==> src/rtl/fir_mc.sv <==
// fir_mc: multi-channel FIR filter with one shared, time-multiplexed MAC.
// Each channel keeps an N-deep circular sample history. Coefficients are
// runtime-loadable and shared by all channels.
// Optional build macro FIR_MC_SATURATE_EN: when defined, the shifted
// accumulator is clamped to the signed M-bit range instead of wrapping.
module fir_mc #(
    parameter int N    = 16,
    parameter int M    = 24,
    parameter int CW   = 24,
    parameter int FRAC = 23,
    parameter int C    = 2,
    localparam int CHW = (C > 1) ? $clog2(C) : 1,
    localparam int KW  = $clog2(N)
) (
    input  logic                 ck,
    input  logic                 rst,
    input  logic signed [M-1:0]  in,
    input  logic [CHW-1:0]       in_ch,
    input  logic                 input_ready,
    input  logic                 coef_we,
    input  logic [KW-1:0]        coef_addr,
    input  logic signed [CW-1:0] coef_data,
    output logic signed [M-1:0]  out,
    output logic [CHW-1:0]       out_ch,
    output logic                 output_ready,
    output logic                 busy,
    output logic                 overrun
);

    localparam int PW = M + CW;
    localparam int AW = M + CW + $clog2(N);
    localparam logic [KW:0] NP1 = (KW+1)'(N);

    typedef enum logic [1:0] {IDLE, MAC, DONE} state_t;

    state_t                state, state_nx;
    logic [CHW-1:0]        ch;
    logic [KW-1:0]         k;
    logic [KW-1:0]         wptr [C];
    logic signed [M-1:0]   hist [C][N];
    logic signed [CW-1:0]  coef [N];
    logic signed [AW-1:0]  acc;

    logic                  ch_ok, accept, drop, coef_wr, last_tap;
    logic [KW-1:0]         cur_wp, rd_idx;
    logic signed [M-1:0]   tap_x;
    logic signed [CW-1:0]  tap_c;
    logic signed [PW-1:0]  prod;

    // Shift the accumulator down by the coefficient fraction and fit it to M bits.
    function automatic logic signed [M-1:0] fmt_out(input logic signed [AW-1:0] a);
        logic signed [AW-1:0] s;
`ifdef FIR_MC_SATURATE_EN
        logic signed [AW-1:0] omax;
        logic signed [AW-1:0] omin;
        omax = {{(AW-M+1){1'b0}}, {(M-1){1'b1}}};
        omin = {{(AW-M+1){1'b1}}, {(M-1){1'b0}}};
        s = a >>> FRAC;
        if (s > omax)
            s = omax;
        else if (s < omin)
            s = omin;
        return s[M-1:0];
`else
        s = a >>> FRAC;
        return s[M-1:0];
`endif
    endfunction

    assign ch_ok    = (32'(in_ch) < C);
    assign accept   = (state == IDLE) && input_ready && ch_ok;
    assign drop     = input_ready && !accept;
    assign coef_wr  = coef_we && (state == IDLE) && !input_ready;
    assign last_tap = (k == KW'(N - 1));
    assign busy     = (state == MAC);

    assign cur_wp = wptr[ch];

    // Tap address x[n-k]: walk backwards from the newest sample, wrapping mod N.
    always_comb begin
        rd_idx = '0;
        if (cur_wp >= k)
            rd_idx = cur_wp - k;
        else
            rd_idx = KW'({1'b0, cur_wp} + NP1 - {1'b0, k});
    end

    assign tap_x = hist[ch][rd_idx];
    assign tap_c = coef[k];
    assign prod  = PW'(tap_x) * PW'(tap_c);

    // State register.
    always_ff @(posedge ck or negedge rst) begin
        if (!rst)
            state <= IDLE;
        else
            state <= state_nx;
    end

    // Next-state logic: IDLE -> MAC on an accepted strobe, N taps, one DONE cycle.
    always_comb begin
        state_nx = state;
        case (state)
            IDLE:    if (accept) state_nx = MAC;
            MAC:     if (last_tap) state_nx = DONE;
            DONE:    state_nx = IDLE;
            default: state_nx = IDLE;
        endcase
    end

    // Control: channel latch, tap counter, write pointers and output register.
    always_ff @(posedge ck or negedge rst) begin
        if (!rst) begin
            ch           <= '0;
            k            <= '0;
            out          <= '0;
            out_ch       <= '0;
            output_ready <= 1'b0;
            overrun      <= 1'b0;
            for (int c = 0; c < C; c++)
                wptr[c] <= '0;
        end else begin
            output_ready <= 1'b0;
            overrun      <= drop;
            case (state)
                IDLE: begin
                    if (accept) begin
                        ch <= in_ch;
                        k  <= '0;
                    end
                end
                MAC: begin
                    k <= k + KW'(1);
                    if (last_tap)
                        wptr[ch] <= (wptr[ch] == KW'(N - 1)) ? '0 : wptr[ch] + KW'(1);
                end
                DONE: begin
                    out          <= fmt_out(acc);
                    out_ch       <= ch;
                    output_ready <= 1'b1;
                end
                default: ;
            endcase
        end
    end

    // Sample histories: the accepted sample lands at its channel's write pointer.
    always_ff @(posedge ck or negedge rst) begin
        if (!rst) begin
            for (int c = 0; c < C; c++)
                for (int t = 0; t < N; t++)
                    hist[c][t] <= '0;
        end else if (accept) begin
            hist[in_ch][wptr[in_ch]] <= in;
        end
    end

    // Coefficient bank: writable only while idle and no strobe is present.
    always_ff @(posedge ck or negedge rst) begin
        if (!rst) begin
            for (int t = 0; t < N; t++)
                coef[t] <= '0;
        end else if (coef_wr) begin
            coef[coef_addr] <= coef_data;
        end
    end

    // Accumulator: cleared on accept, one product added per MAC cycle.
    always_ff @(posedge ck) begin
        if (accept)
            acc <= '0;
        else if (state == MAC)
            acc <= acc + AW'(prod);
    end

endmodule

==> config.mk <==
export PLATFORM = ihp-sg13g2
export DESIGN_NAME = fir_mc
export DESIGN_NICKNAME = d
export VERILOG_FILES = /design/src/rtl/fir_mc.sv
export SDC_FILE = /design/constraint.sdc
export NUM_CORES = 2
export LEC_CHECK = 0
export BUFFER_PORTS_ARGS = -buffer_cell sg13g2_buf_2
export CAP_MARGIN = 20
export CELL_PAD_IN_SITES_DETAIL_PLACEMENT = 0
export CELL_PAD_IN_SITES_GLOBAL_PLACEMENT = 1
export CORE_ASPECT_RATIO = 1.5
export CORE_UTILIZATION = 47
export DETAILED_ROUTE_END_ITERATION = 7
export PLACE_DENSITY_LB_ADDON = 0.1
export SYNTH_ARGS = -nofsm -noshare
export SYNTH_HDL_FRONTEND = slang
export SYNTH_SLANG_ARGS = --single-unit
==> constraint.sdc <==
create_clock -name ck -period 17.1 [get_ports ck]
set_input_delay 2.565 -clock ck [delete_from_list [all_inputs] [get_ports ck]]
set_output_delay 2.565 -clock ck [all_outputs]
set_load 0.03 [all_outputs]
==> impl_metrics.yaml <==
setup_path:
  cp-startpoint: "wptr[0]"
  rr_worst_depth: 42
  arrival_ns: 10.16
  max_stage_delay_ns: 0.79
  critical_path_class: "register to register"
  worst_ep_required_time_ns: 17.37
  crit_fanout: 8
  cpMaxStageDelayCell: "nor4_1"
  path_common_cell: "o21ai_1"
  worstSetupEndpointType: "register"
  reg2reg_from: "wptr[0]"
  crit_path_start_kind: "register"
die:
  die_x_um: 526
  initial_utilization_pct: 47.2
  die_y_um: 771
  dieArea_sq_um: 405000
  ios: 85
  core_area_sq_um: 359000
  taps: 0
  rows: 194
job:
  cap_violations: 0
timing:
  tns_ns: 0
  slew_headroom_pct: 59.9
  fin_skew_ns: 0.0327
  slew_viol_final: 0
  hold_viol: 0
  fin_crit_sh_pct: 57.9
  fmax_mhz: 101
  fanout_violations: 0
  grt_setup_unrepaired: "no"
  worst_pin_slew_ns: 1.00
  setup_viol: 0
  layout_min_cycle_time_ns: 9.89
  hold_ws_ns: 0.278
finish:
  layout-drive-gt1-share_pct: 3.47
  final_util_pct: 48.4
  final_nets: 10200
  n_fill_cell: 20400
  area_delta_synth_final_pct: 2.56
synthesis:
  synth_cell_types: 44
  yosysMostFrequentCell: "mux2_1"
  avgSynthCellArea_sq_um: 16.7
  yosysWarnings: 1
  yosys.area.top_type_share_pct: 35.8
  seq_area_frac_synth_pct: 35.8
  synth.largest_area_cell: "dfrbpq_1"
  postSynthCellCount: 10100
  synth_comb_area_leader: "multiplexers"
  yosys_most_used_dff: "dfrbpq_1"
  synth_compound_area_share_pct: 10.3
  yosys-top-cells-count: "1626 x mux2_1, 1241 x dfrbpq_1, 974 x xnor2_1"
  synth-seq-cells: 1241
  netlist_area_sq_um: 170000
  synth-simple-area-share_pct: 12.3
  synthXorXnorAreaFrac_pct: 11.2
  synth.area.mux_share_pct: 22.2
  yosys-top-cells-area: "dfrbpq_1 36%, mux2_1 17%, xnor2_1 8.3%"
routing:
  drcViolationCount: 0
  wl_mm: 432
  drt-initial-drc-count: 5534
  vias: 74000
  avgRoutedWirePerCell_um: 42.7
  drt_pass1_iterations: 5
  antenna_left: 0
  vias_per_cell: 7.31
global_routing:
  antenna_found_initial: 1
  grt_pass1_wl_mm: 612
  track_usage_pct: 13.3
  grt_max_degree: 9
  grt-ovfl-total: 0
  grt_pass1_vias: 72500
pwr:
  power_frac_clock_pct: 20.1
  seqPwrFrac_pct: 34.9
  peakVddDrop_uv: 1860
  p_per_area_nw_per_um2: 75.8
  p_comb_share_pct: 45.0
  power.leakage_nw: 12600
  swShare_pct: 33.6
  p_int_mw: 8.75
  switchingPower_mw: 4.43
run_status:
  status: "completed"
clocking:
  cts_buffer_depth: 4
  insertion_delay_ns: 0.42
  cts_tree: "done"
  clkTransAtPathRegs_ns: 0.03
  cts_setup_buffers: 0
  cts_buffers: 197
  root_buffer: "buf_16"
  ctsHoldBuffers: 0
  htreeDepth: 5
  clock-sinks: 1241
  cts-resized-gates: 0
placement:
  port_buffers: 84
  gp_congestion: 0.583
  dp_hpwl_mm: 350
min_path:
  hp-class: "register to register"
  min_path_cells: 2
  min_from: "out[14]"
[power by group through the flow]
stage	sequential, mW	clock (mW)	combinational [mW]
after floorplan	4.55	0	4.98
after global placement	4.62	0	5.88
after detailed placement	4.63	0	5.91
after CTS	4.60	2.65	5.93
after global routing	4.63	2.76	6.43
final	4.60	2.65	5.94
[area by class of cell]
cell class,instances,area (sq um),share of cell area [%]
diodes,1,5.44,0.00313
clock buffers,202,9160,5.27
clock inverters,1,7.26,0.00417
inverters,175,976,0.561
multi-input cells,7419,95100,54.6
flip-flops and latches,1241,60800,34.9
tie cells,47,341,0.196
repair buffers,1034,7660,4.40
[worst max-delay path: cells and delay by family (launching register included)]
| kind | cells | cell delay [ns] |
|---|---|---|
| flops | 1 | 0.29 |
| compound gates | 22 | 3.67 |
| mux | 3 | 0.68 |
| simple gates | 4 | 1.28 |
| xor+xnor | 6 | 1.95 |
| buf+inv | 7 | 1.88 |
[through the flow]
stage               area [sq um]  total power, mW  setup WS [ns]  std cells
finish                    174000             13.2           7.21      10100
CTS                       174000             13.2           7.12      10100
floorplan                 170000             9.54          11.30      10200
global route              174000             13.8           6.33      10100
global placement          165000             10.5           7.22       9916
detailed placement        165000             10.5           7.16       9916
[layout by cell type (no fill, tap or decap), types with 156 or more instances in the layout]
master,n
a22oi_1,156
inv_1,166
dfrbpq_1,1241
mux2_1,1626
xor2_1,332
mux4_1,213
nand3_1,184
nor2_1,627
o21ai_1,698
nand2b_1,158
xnor2_1,974
a21o_1,203
a21oi_1,571
buf_1,950
nand2_1,901
buf_16,202
[path summary, 6_finish.rpt]
check	slack, ns	end
min	0.28	out[14]
max in group asynchronous	12.03	hist[668]
max reg2reg	7.21	acc[44]
min in group asynchronous	2.42	coef[132]
min reg2reg	0.28	out[14]
max	7.21	acc[44]
[routing by layer]
layer | GRT usage, % | vias to the layer above | wire length [um]
Metal1 | - | 35600 | -
Metal2 | 33.7 | 35600 | 227000
Metal3 | 18.7 | 2694 | 168000
Metal4 | 2.22 | 94 | 36800
Metal5 | 0.00504 | - | 624
[logic make-up after synthesis]
kind of cell,count (synthesis)
other,1
AND/OR/NAND/NOR,2526
flip-flops,1241
AO/OA/AOI/OAI,1743
XOR/XNOR,1306
multiplexers,1844
buffers and inverters,1480
[sequential cells by signal (all words and copies together) (netlist names), 2 cells and up]
register	count
coef	384
state	2
out	24
hist	768
k	4
acc	47
wptr	8
No activity file was read; power rests on OpenSTA's default activity.
